**src/rtl/uart_pkg.sv**
```systemverilog
// Shared UART definitions: scheduler state encoding and the common default bit timing.
package uart_pkg;

    localparam int unsigned DefaultClksPerBit = 8;

    typedef enum logic [1:0] {
        StIdle,
        StSend,
        StWait
    } tx_sched_state_e;

endpackage

```
**src/rtl/uart_rr_pick.sv**
```systemverilog
// Rotating-priority pick: first set bit of req at index ptr, ptr+1, ... modulo NUM_REQ.
module uart_rr_pick #(
    parameter int unsigned NUM_REQ = 4
) (
    input  logic [NUM_REQ-1:0]         req,
    input  logic [$clog2(NUM_REQ)-1:0] ptr,
    output logic                       any,
    output logic [$clog2(NUM_REQ)-1:0] winner
);

    localparam int unsigned IdxW = $clog2(NUM_REQ);
    localparam logic [IdxW:0] NumReqW = (IdxW + 1)'(NUM_REQ);

    logic          found;
    logic [IdxW:0] idx;

    // One extra bit on idx so ptr + offset can wrap without overflowing.
    always_comb begin
        found  = 1'b0;
        winner = '0;
        idx    = '0;
        for (int i = 0; i < NUM_REQ; i++) begin
            idx = {1'b0, ptr} + (IdxW + 1)'(i);
            if (idx >= NumReqW) begin
                idx = idx - NumReqW;
            end
            if (!found && req[idx[IdxW-1:0]]) begin
                found  = 1'b1;
                winner = idx[IdxW-1:0];
            end
        end
        any = found;
    end

endmodule

```
**src/rtl/uart_tx_sched.sv**
```systemverilog
// Round-robin scheduler sharing one UART transmitter among NUM_REQ byte requesters.
// Define UART_TX_SCHED_TIMEOUT_EN to enable the tx_done watchdog.
module uart_tx_sched
    import uart_pkg::*;
#(
    parameter int unsigned NUM_REQ        = 4,
    parameter int unsigned CLKS_PER_BIT   = DefaultClksPerBit,
    parameter int unsigned TIMEOUT_CYCLES = CLKS_PER_BIT * 12
) (
    input  logic                    clk,
    input  logic                    rst_n,
    input  logic [NUM_REQ-1:0]      req,
    input  logic [NUM_REQ-1:0][7:0] req_data,
    output logic [NUM_REQ-1:0]      ack,
    output logic                    tx_dv,
    output logic [7:0]              tx_byte,
    input  logic                    tx_done,
    output logic                    busy,
    output logic                    timeout_err
);

    localparam int unsigned IdxW = $clog2(NUM_REQ);

    tx_sched_state_e state_q, state_d;

    logic [IdxW-1:0]    ptr_q, ptr_nxt;
    logic [IdxW-1:0]    winner;
    logic               any;
    logic               launch;
    logic               timeout_hit;
    logic [NUM_REQ-1:0] ack_q, ack_d;
    logic               tx_dv_q;
    logic [7:0]         tx_byte_q;

    uart_rr_pick #(
        .NUM_REQ (NUM_REQ)
    ) u_pick (
        .req    (req),
        .ptr    (ptr_q),
        .any    (any),
        .winner (winner)
    );

    assign launch  = (state_q == StIdle) && any;
    assign ptr_nxt = (winner == IdxW'(NUM_REQ - 1)) ? '0 : winner + 1'b1;

`ifdef UART_TX_SCHED_TIMEOUT_EN
    localparam int unsigned CntW = $clog2(TIMEOUT_CYCLES + 1);

    logic [CntW-1:0] cnt_q, cnt_d;

    always_comb begin
        cnt_d = cnt_q;
        if (state_q == StSend) begin
            cnt_d = '0;
        end else if (state_q == StWait) begin
            cnt_d = cnt_q + 1'b1;
        end
    end

    always_ff @(posedge clk or negedge rst_n) begin
        if (!rst_n) begin
            cnt_q <= '0;
        end else begin
            cnt_q <= cnt_d;
        end
    end

    // cnt_q counts completed WAIT cycles, so it reaches TIMEOUT_CYCLES at the end of this one.
    assign timeout_hit = (state_q == StWait) && !tx_done &&
                         (cnt_q == CntW'(TIMEOUT_CYCLES - 1));
`else
    logic unused_timeout_cfg;

    assign unused_timeout_cfg = ^TIMEOUT_CYCLES;
    assign timeout_hit        = 1'b0;
`endif

    always_ff @(posedge clk or negedge rst_n) begin
        if (!rst_n) begin
            state_q <= StIdle;
        end else begin
            state_q <= state_d;
        end
    end

    always_comb begin
        state_d = state_q;
        unique case (state_q)
            StIdle: begin
                if (any) begin
                    state_d = StSend;
                end
            end
            StSend: state_d = StWait;
            StWait: begin
                if (tx_done || timeout_hit) begin
                    state_d = StIdle;
                end
            end
            default: state_d = StIdle;
        endcase
    end

    always_comb begin
        busy        = (state_q != StIdle);
        timeout_err = timeout_hit;
        ack         = ack_q;
        tx_dv       = tx_dv_q;
        tx_byte     = tx_byte_q;
    end

    always_comb begin
        ack_d = '0;
        if (launch) begin
            ack_d[winner] = 1'b1;
        end
    end

    // Byte, ack and strobe are captured together on the IDLE->SEND edge.
    always_ff @(posedge clk or negedge rst_n) begin
        if (!rst_n) begin
            ack_q     <= '0;
            tx_dv_q   <= 1'b0;
            tx_byte_q <= 8'h00;
            ptr_q     <= '0;
        end else begin
            ack_q   <= ack_d;
            tx_dv_q <= launch;
            if (launch) begin
                tx_byte_q <= req_data[winner];
                ptr_q     <= ptr_nxt;
            end
        end
    end

endmodule

```
**config.mk**
```make
export PLATFORM = ihp-sg13g2
export DESIGN_NAME = uart_tx_sched
export DESIGN_NICKNAME = d
export VERILOG_FILES = /design/src/rtl/uart_pkg.sv /design/src/rtl/uart_rr_pick.sv /design/src/rtl/uart_tx_sched.sv
export SDC_FILE = /design/constraint.sdc
export NUM_CORES = 1
export LEC_CHECK = 0
export ABC_AREA = 1
export BUFFER_PORTS_ARGS = -buffer_cell sg13g2_buf_2
export CORE_MARGIN = 17
export CORE_UTILIZATION = 51
export DETAILED_ROUTE_END_ITERATION = 8
export PLACE_DENSITY = 0.93
export SYNTH_ARGS = -nofsm -noshare
export SYNTH_HDL_FRONTEND = slang
export SYNTH_SLANG_ARGS = --single-unit
```
**constraint.sdc**
```tcl
create_clock -name clk -period 1.6 [get_ports clk]
set_input_delay 0.24 -clock clk [delete_from_list [all_inputs] [get_ports clk]]
set_output_delay 0.24 -clock clk [all_outputs]
set_load 0.01 [all_outputs]
```
==> results.md, run 1 <==
- Status: complete, no violations
- Clock Pin Slew Worst Setup and Hold Paths: 60 ps
- Arrival time worst endpoint: 1530 ps
- Vias per inst: 5.18
- Max-cap violations: 0
- DP HPWL: 4.24 mm
- Reg2Reg Depth: 15
- Largest net degree at the start of global routing: 9
- # setup viols final: 0
- Cells along the critical path: inv_2 -> buf_1 -> nand2_1 -> nand2_1 -> nand2_1 -> nand2_1 -> nor2_1 -> nor2_1 -> inv_1 -> nand2_2 -> buf_2 -> nand3_1 -> nand2_1 -> nor3_1 -> nor2b_1
- Netlist cell types: 24
- Critical Path Stages: 15
- Gpl congestion: 0.591
- Crit path max fanout: 8
- Worst R2R End: tx_byte[6]
- Detail Route Metal3 WL: 2.44 mm
- Worst-margin pin slew: 216 ps
- Layout area overhead: 30.5%
- Drt total wl: 5.27 mm
- Worst hold path class: primary input to asynchronous set/reset pin
- Clk_skew: 8.18 ps
- Yosys reg bits: 17
- CTS root buf: buf_2
- Gr usage total: 0.0731
- Slowest stage delay, CP: 220 ps
- Cell Area, Synth: 2260 um2
- Simple-gate share of the synthesized area: 0.494
- Reg-to-Reg Start: ptr_q[0]
- Layout cell share with drive strength beyond 1: 0.279
- Main combinational cell family by area after synthesis: simple AND/OR/NAND/NOR gates
- First-pass iteration count of the detailed router: 4
- Multi-input logic area: 1260 um2
- Setup TNS Final: 0 ps
- Final period util: 0.910
- Die height: 101 um
- # Taps: 0
- CORE AREA: 4260 um2
- Port buffer count: 52
- Register area share after synthesis: 0.368
- Synth area leaders: dfrbpq_1, nand2_1, nand3_1, nor2_1, nor2b_1
- Yosys warning total: 1
- Post-Syn Instances: 188
- Antenna violations before repair: 0
- Initial Util: 0.532
- Crit Path Class: flop to flop
- Number of global-route vias before repair: 1424
- Slew HR: 0.914
- Syn avg cell area: 12.0 um2
- Total CTS buffers: 5
- WL/cell: 19.4 um
- F_max: 0.687 GHz
- Wl on Metal2: 2.62 mm
- CTS tree: done
- Non-filler cells in the finished layout: 272
- Clock tree buffer depth: 2
- Reg-to-reg slack, setup: 140 ps
- Row count: 17
- Vias: 1409
- Fillers: 228
- Mux contribution to synthesized area: 0
- Fin. max-slew vios: 0
- Crit-path leading delay family: simple AND/OR/NAND/NOR gates
- Number of I/O pins: 54
- Max-fanout violation count: 0
- Nets: 310
- Critical path's slowest cell: dfrbpq_2
- Iter 0 DRT Violations: 100
- Post-synthesis xor/xnor area fraction: 0.0128
- Chip width: 101 um
- Storage element area: 836 um2
- CP Capture Type: flop
- Most common cell on crit path: nand2_1
- Leading area contributor after synthesis: dfrbpq_1
- Die Footprint: 10100 um2
- DRT antenna net count: 0
- Worst path bufs/invs: 4
- Clock Latency Late Sink: 190 ps
- Diode count: 0
- H-tree depth: 2
- Metal4 routed WL: 208 um
- Grt ovf: 0
- Fin Hold WS: 240 ps
- Sink Count: 17
- Compound-cell area share of the yosys netlist: 0.0425
- Mapped Nets: 227
- Synth top area share: 0.368
- First-pass GRT wire length: 8.08 mm
- Hold buffer count at CTS: 0
- Placed Instances: 250
- # DRC: 0
- Final min period: 1460 ps
- Setup crit start kind: flop
- Hold Fails Final Rpt: 0
- Data required time of the worst path: 1680 ps
==> registers in the layout, summed over array words and instances, names as in the netlist <==
signal and count:
ack 4, ptr_q 2, state_q 2, tx_byte 8, tx_dv 1
==> how the worst max path moves through the flow <==
stage / endpoint / start
after floorplan: tx_byte[3] / ptr_q[0]
after global placement: tx_byte[6] / ptr_q[0]
after detailed placement: tx_byte[6] / ptr_q[0]
after CTS: tx_byte[6] / ptr_q[0]
after global routing: tx_byte[4] / ptr_q[0]
final: tx_byte[6] / ptr_q[0]
==> layout make-up <==
class,instances,share of cell area
flip-flops and latches,17,0.283
clock inverters,3,0.00553
inverters,14,0.0264
clock buffers,5,0.0154
tie cells,1,0.00246
repair buffers,83,0.240
multi-input cells,149,0.427
==> through the flow <==
stage / util / worst slack [ps] / cell area, um2
2_1_floorplan: - / 348 / 2260
3_3_place_gp: 0.648 / 85.3 / 2760
3_5_place_dp: 0.648 / 32.7 / 2760
4_1_cts: 0.663 / 6.01 / 2820
5_1_grt: 0.694 / -25.1 / 2950
6_report: 0.694 / 144 / 2950
==> Yosys cell counts, drive strengths merged <==
| library cell | n |
|---|---|
| a21oi | 8 |
| and2 | 1 |
| buf | 7 |
| dfrbpq | 17 |
| inv | 14 |
| nand2 | 62 |
| nand2b | 6 |
| nand3 | 23 |
| nand4 | 1 |
| nor2 | 22 |
| nor2b | 13 |
| nor3 | 9 |
| o21ai | 2 |
| tielo | 1 |
| xnor2 | 1 |
| xor2 | 1 |
==> cells in the final DEF (no fill, tap or decap), drive strengths merged <==
master	netlist	layout
buf	7	88
nand2	62	62
nand3	23	23
nor2	22	22
inv	14	17
dfrbpq	17	17
nor2b	13	13
nor3	9	9
a21oi	8	8
nand2b	6	6
o21ai	2	2
xnor2	1	1
xor2	1	1
nand4	1	1
and2	1	1
tielo	1	1
==> logic make-up after synthesis <==
logic type | after synthesis
AO/OA/AOI/OAI | 10
buffers and inverters | 21
other | 1
flip-flops | 17
XOR/XNOR | 2
AND/OR/NAND/NOR | 137
==> layer usage <==
layer | up-vias | track usage | part of all wire
Metal1 | 769 | - | -
Metal2 | 599 | 0.177 | 0.50
Metal3 | 41 | 0.121 | 0.46
Metal4 | 0 | 0.000498 | 0.039
Metal5 | - | 0 | 0
==> what timing repair did <==
item | 4_1_cts | 5_1_grt
hold endpoints to repair | 0 | 0
setup buffers | 0 | 14
gates resized for setup | 0 | 9
endpoints found under the setup margin | 0 | 10
Power of run 1 is left out: the tool's default activity adds up to more than one toggle a clock period on the data nets, which glitch-free logic cannot reach.
==> run 2, diff against run 1 <==
--- a/config.mk
+++ b/config.mk
@@ -8,9 +8,10 @@
 export ABC_AREA = 1
 export BUFFER_PORTS_ARGS = -buffer_cell sg13g2_buf_2
 export CORE_MARGIN = 17
-export CORE_UTILIZATION = 51
+export CORE_UTILIZATION = 27
 export DETAILED_ROUTE_END_ITERATION = 8
-export PLACE_DENSITY = 0.93
+export PLACE_DENSITY = 0.59
 export SYNTH_ARGS = -nofsm -noshare
 export SYNTH_HDL_FRONTEND = slang
 export SYNTH_SLANG_ARGS = --single-unit
+export TNS_END_PERCENT = 100
==> results.md, run 2 (synthesis gave the netlist of run 1 again) <==
- CP Capture Type: flop
- Layout cell share with drive strength beyond 1: 0.279
- H-tree depth: 2
- Finished Cell Area: 2930 um2
- Nets: 300
- Reg-to-reg slack, setup: 100 ps
- Worst R2R End: tx_byte[5]
- Die Footprint: 15800 um2
- Drt total wl: 5.55 mm
- Grt ovf: 0
- F_max: 0.669 GHz
- Final min period: 1500 ps
- Max reg flops: 8
- DRT antenna net count: 0
- CORE AREA: 7930 um2
- Max-cap violations: 0
- Worst Setup SP: ptr_q[0]
- Chip width: 126 um
- Iter 0 DRT Violations: 62
- Worst-margin pin slew: 239 ps
- CP endpoint: tx_byte[5]
- Hold Fails Final Rpt: 0
- Final period util: 0.934
- Reg2Reg Depth: 11
- Area post-placement: 2790 um2
- Vias per inst: 5.18
- DP HPWL: 4.41 mm
- Worst hold path class: primary input to asynchronous set/reset pin
- Data required time of the worst path: 1670 ps
- # setup viols final: 0
- Vias: 1357
- Diode count: 0
- Sink Count: 17
- Clk_skew: 4.02 ps
- Max-fanout violation count: 0
- Largest net degree at the start of global routing: 9
- Crit path max fanout: 8
- RSZ-0062 raised after global routing: true
- Setup crit start kind: flop
- Hold buffer count at CTS: 0
- CTS tree: done
- Status: complete, no violations
- Die height: 126 um
- Leading cell type in the layout, fill and taps excluded: nand2_1
- Reg-to-Reg Start: ptr_q[0]
- Fin. max-slew vios: 0
- Clock Latency Late Sink: 190 ps
- Clock Pin Slew Worst Setup and Hold Paths: 40 ps
- CTS root buf: buf_4
- Gpl congestion: 0.513
- Gr usage total: 0.0494
- Most frequent cells in the layout: nand2_1, buf_2, nand3_1, nor2_1
- Number of global-route vias before repair: 1384
- First-pass GRT wire length: 8.58 mm
- Antenna violations before repair: 0
- # DRC: 0
- First-pass iteration count of the detailed router: 4
- Arrival time worst endpoint: 1570 ps
- Initial Util: 0.285
- # Taps: 0
- Row count: 23
- WL/cell: 21.2 um
- Clock tree buffer depth: 2
- Port buffer count: 52
- Number of I/O pins: 54
- Total CTS buffers: 5
- Crit Path Class: flop to flop
- Layout area overhead: 29.5%
- Slew HR: 0.905
## run 2: changes by cell type in the layout (fill, tap and decap cells not counted)
cell / change
dfrbpq_1: +1
nor2_1: +1
buf_2: -5
nand2_1: +2
a21oi_2: -1
buf_1: -12
nor2_2: -1
a21oi_1: +1
nand2_2: -2
buf_4: +4
buf_8: +3
dfrbpq_2: -1
## run 2: area by class of cell
cell class,count,area (um2)
Fill cell,548,5000
Multi-Input combinational cell,149,1240
Sequential cell,17,835
Timing Repair Buffer,73,679
Inverter,14,78.0
Clock buffer,5,72.6
Clock inverter,3,16.3
Tie cell,1,7.26
## run 2: worst min-delay path by stage
stage	from	endpoint	slack, ps	cells past startpoint
2_1_floorplan	state_q[1]	state_q[1]	300	2
3_3_place_gp	tx_byte[2]	tx_byte[2]	300	2
3_5_place_dp	tx_byte[2]	tx_byte[2]	300	2
4_1_cts	rst_n	tx_dv	220	1
5_1_grt	rst_n	tx_dv	200	1
6_report	rst_n	tx_dv	220	1
## run 2: critical path: stages (launching register included)
cell	delay [ps]
dfrbpq_2	240
inv_2	90
nand2_1	60
nand2_1	90
nor2_2	120
nand4_1	190
nand3_1	140
buf_1	190
nand3_1	110
nand2_1	60
nor3_1	40
nor2b_1	50
## run 2: per-layer routing
| layer | global-route usage | wire length, um | vias to the layer above |
|---|---|---|---|
| Metal3 | 0.0744 | 2280 | 20 |
| Metal1 | - | - | 751 |
| Metal5 | 0 | 0 | - |
| Metal2 | 0.130 | 3190 | 586 |
| Metal4 | 0 | 78 | 0 |
## run 2: timing repair
item	CTS	global route
gates resized for setup	0	3
setup endpoints to repair	0	9
endpoints found under the hold margin	0	0
setup buffers	0	4
## run 2: per-stage QoR
stage	std cells	util	TNS, ps	hold WS [ps]	setup slack, ps
after detailed placement	250	0.352	0	298	85.6
after CTS	258	0.363	0	215	84.6
final	262	0.370	0	222	105
after global routing	262	0.370	-332	204	-57.4
after global placement	250	0.352	0	302	135
after floorplan	188	-	0	303	348
Power of run 2 is left out for the same reason.
==> run 3, diff against run 2 <==
--- a/config.mk
+++ b/config.mk
@@ -11,7 +11,8 @@
 export CORE_UTILIZATION = 27
 export DETAILED_ROUTE_END_ITERATION = 8
 export PLACE_DENSITY = 0.59
+export RECOVER_POWER = 50
 export SYNTH_ARGS = -nofsm -noshare
 export SYNTH_HDL_FRONTEND = slang
 export SYNTH_SLANG_ARGS = --single-unit
-export TNS_END_PERCENT = 100
+export TNS_END_PERCENT = 30
==> results.md, run 3 (synthesis gave the netlist of run 1 again) <==
- Crit path max fanout: 8
- Fin. max-slew vios: 0
- Worst hold path class: primary input to asynchronous set/reset pin
- RSZ-0062 raised after global routing: true
- Setup ws final: 105 ps
- Iter 0 DRT Violations: 61
- Leading cell type in the layout, fill and taps excluded: nand2_1
- Layout area overhead: 29.3%
- Finished Cell Area: 2920 um2
- CTS root buf: buf_4
- Arrival time worst endpoint: 1570 ps
- H-tree depth: 2
- # DRC: 0
- Largest net degree at the start of global routing: 9
- Row count: 23
- Crit-path leading delay family: simple AND/OR/NAND/NOR gates
- Sink Count: 17
- Hold buffer count at CTS: 0
- Nets: 300
- Clock Pin Slew Worst Setup and Hold Paths: 40 ps
- Antenna violations before repair: 0
- Cells along the critical path: inv_2 -> nand2_1 -> nand2_1 -> nor2_2 -> nand4_1 -> nand3_1 -> buf_1 -> nand3_1 -> nand2_1 -> nor3_1 -> nor2b_1
- Clk_skew: 4.10 ps
- Setup crit start kind: flop
- Gr usage total: 0.0494
- Wl on Metal2: 3.19 mm
- Number of I/O pins: 54
- Slew HR: 0.905
- CP Capture Type: flop
- Hold Fails Final Rpt: 0
- Total CTS buffers: 5
- Crit Path Class: flop to flop
- Initial Util: 0.285
- Detail Route Metal3 WL: 2.28 mm
- Post-place setup slack: 85.6 ps
- Diode count: 0
- Die height: 126 um
- Layout cell share with drive strength beyond 1: 0.267
- Fillers: 548
- CTS tree: done
- Slowest stage delay, CP: 240 ps
- Setup TNS Final: 0 ps
- Max reg flops: 8
- Number of global-route vias before repair: 1384
- Clock Latency Late Sink: 190 ps
- Chip width: 126 um
- Area post-placement: 2790 um2
- Vias: 1357
- Worst path bufs/invs: 2
- Drt total wl: 5.54 mm
- # setup viols final: 0
- # Taps: 0
- DP HPWL: 4.41 mm
- Most common cell on crit path: nand2_1
- Multi-input logic area: 1240 um2
- Metal4 routed WL: 78 um
- Gpl congestion: 0.513
- WL/cell: 21.2 um
- Final min period: 1500 ps
- First-pass GRT wire length: 8.58 mm
- Storage element area: 835 um2
- Most frequent cells in the layout: nand2_1, buf_2, nand3_1, nor2_1, buf_1
- First-pass iteration count of the detailed router: 4
- Final core utilization: 0.369
- Final period util: 0.934
- Max-cap violations: 0
- Clock tree buffer depth: 2
- F_max: 0.669 GHz
- Die Footprint: 15800 um2
- DRT antenna net count: 0
- Max-fanout violation count: 0
- Port buffer count: 52
- Worst-margin pin slew: 238 ps
- Grt ovf: 0
- Data required time of the worst path: 1670 ps
- Critical path's slowest cell: dfrbpq_2
- CORE AREA: 7930 um2
- Vias per inst: 5.18
- Status: complete, no violations
[run 3: changes by cell type in the layout (fill, tap and decap cells not counted)]
cell	before	now
buf_1	15	18
buf_2	55	52
[run 3: area by class of cell]
cell class	instances	area share
inverter	14	0.0267
multi-input combinational	149	0.425
sequential	17	0.285
timing repair buffer	73	0.230
clock inverter	3	0.00558
tie	1	0.00248
clock buffer	5	0.0248
[run 3: layer usage]
layer   global-route usage  up-vias  part of all wire
Metal3              0.0744       20              0.41
Metal4                   0        0             0.014
Metal5                   0        -                 0
Metal1                   -      751                 -
Metal2               0.130      586              0.57
[run 3: path summary, 6_finish.rpt]
kind | from | endpoint | slack [ps] | depth (start not counted)
setup / recovery | ptr_q[0] | tx_byte[5] | 100 | 11
hold / removal | rst_n | tx_dv | 240 | 1
setup reg to reg | ptr_q[0] | tx_byte[5] | 100 | 11
hold reg to reg | tx_byte[2] | tx_byte[2] | 310 | 2
max in group asynchronous | rst_n | tx_byte[2] | 1060 | 2
min in group clk | tx_done | state_q[1] | 240 | 3
[run 3: what timing repair did]
item | CTS | global route
endpoints found under the setup margin | 0 | 9
setup buffers | 0 | 4
resized for setup | 0 | 3
[run 3: metrics by stage]
stage               instances  hold WS, ps
floorplan                 188          303
global placement          250          302
detailed placement        250          298
CTS                       258          215
global route              262          224
finish                    262          239
Power of run 3 is left out for the same reason.
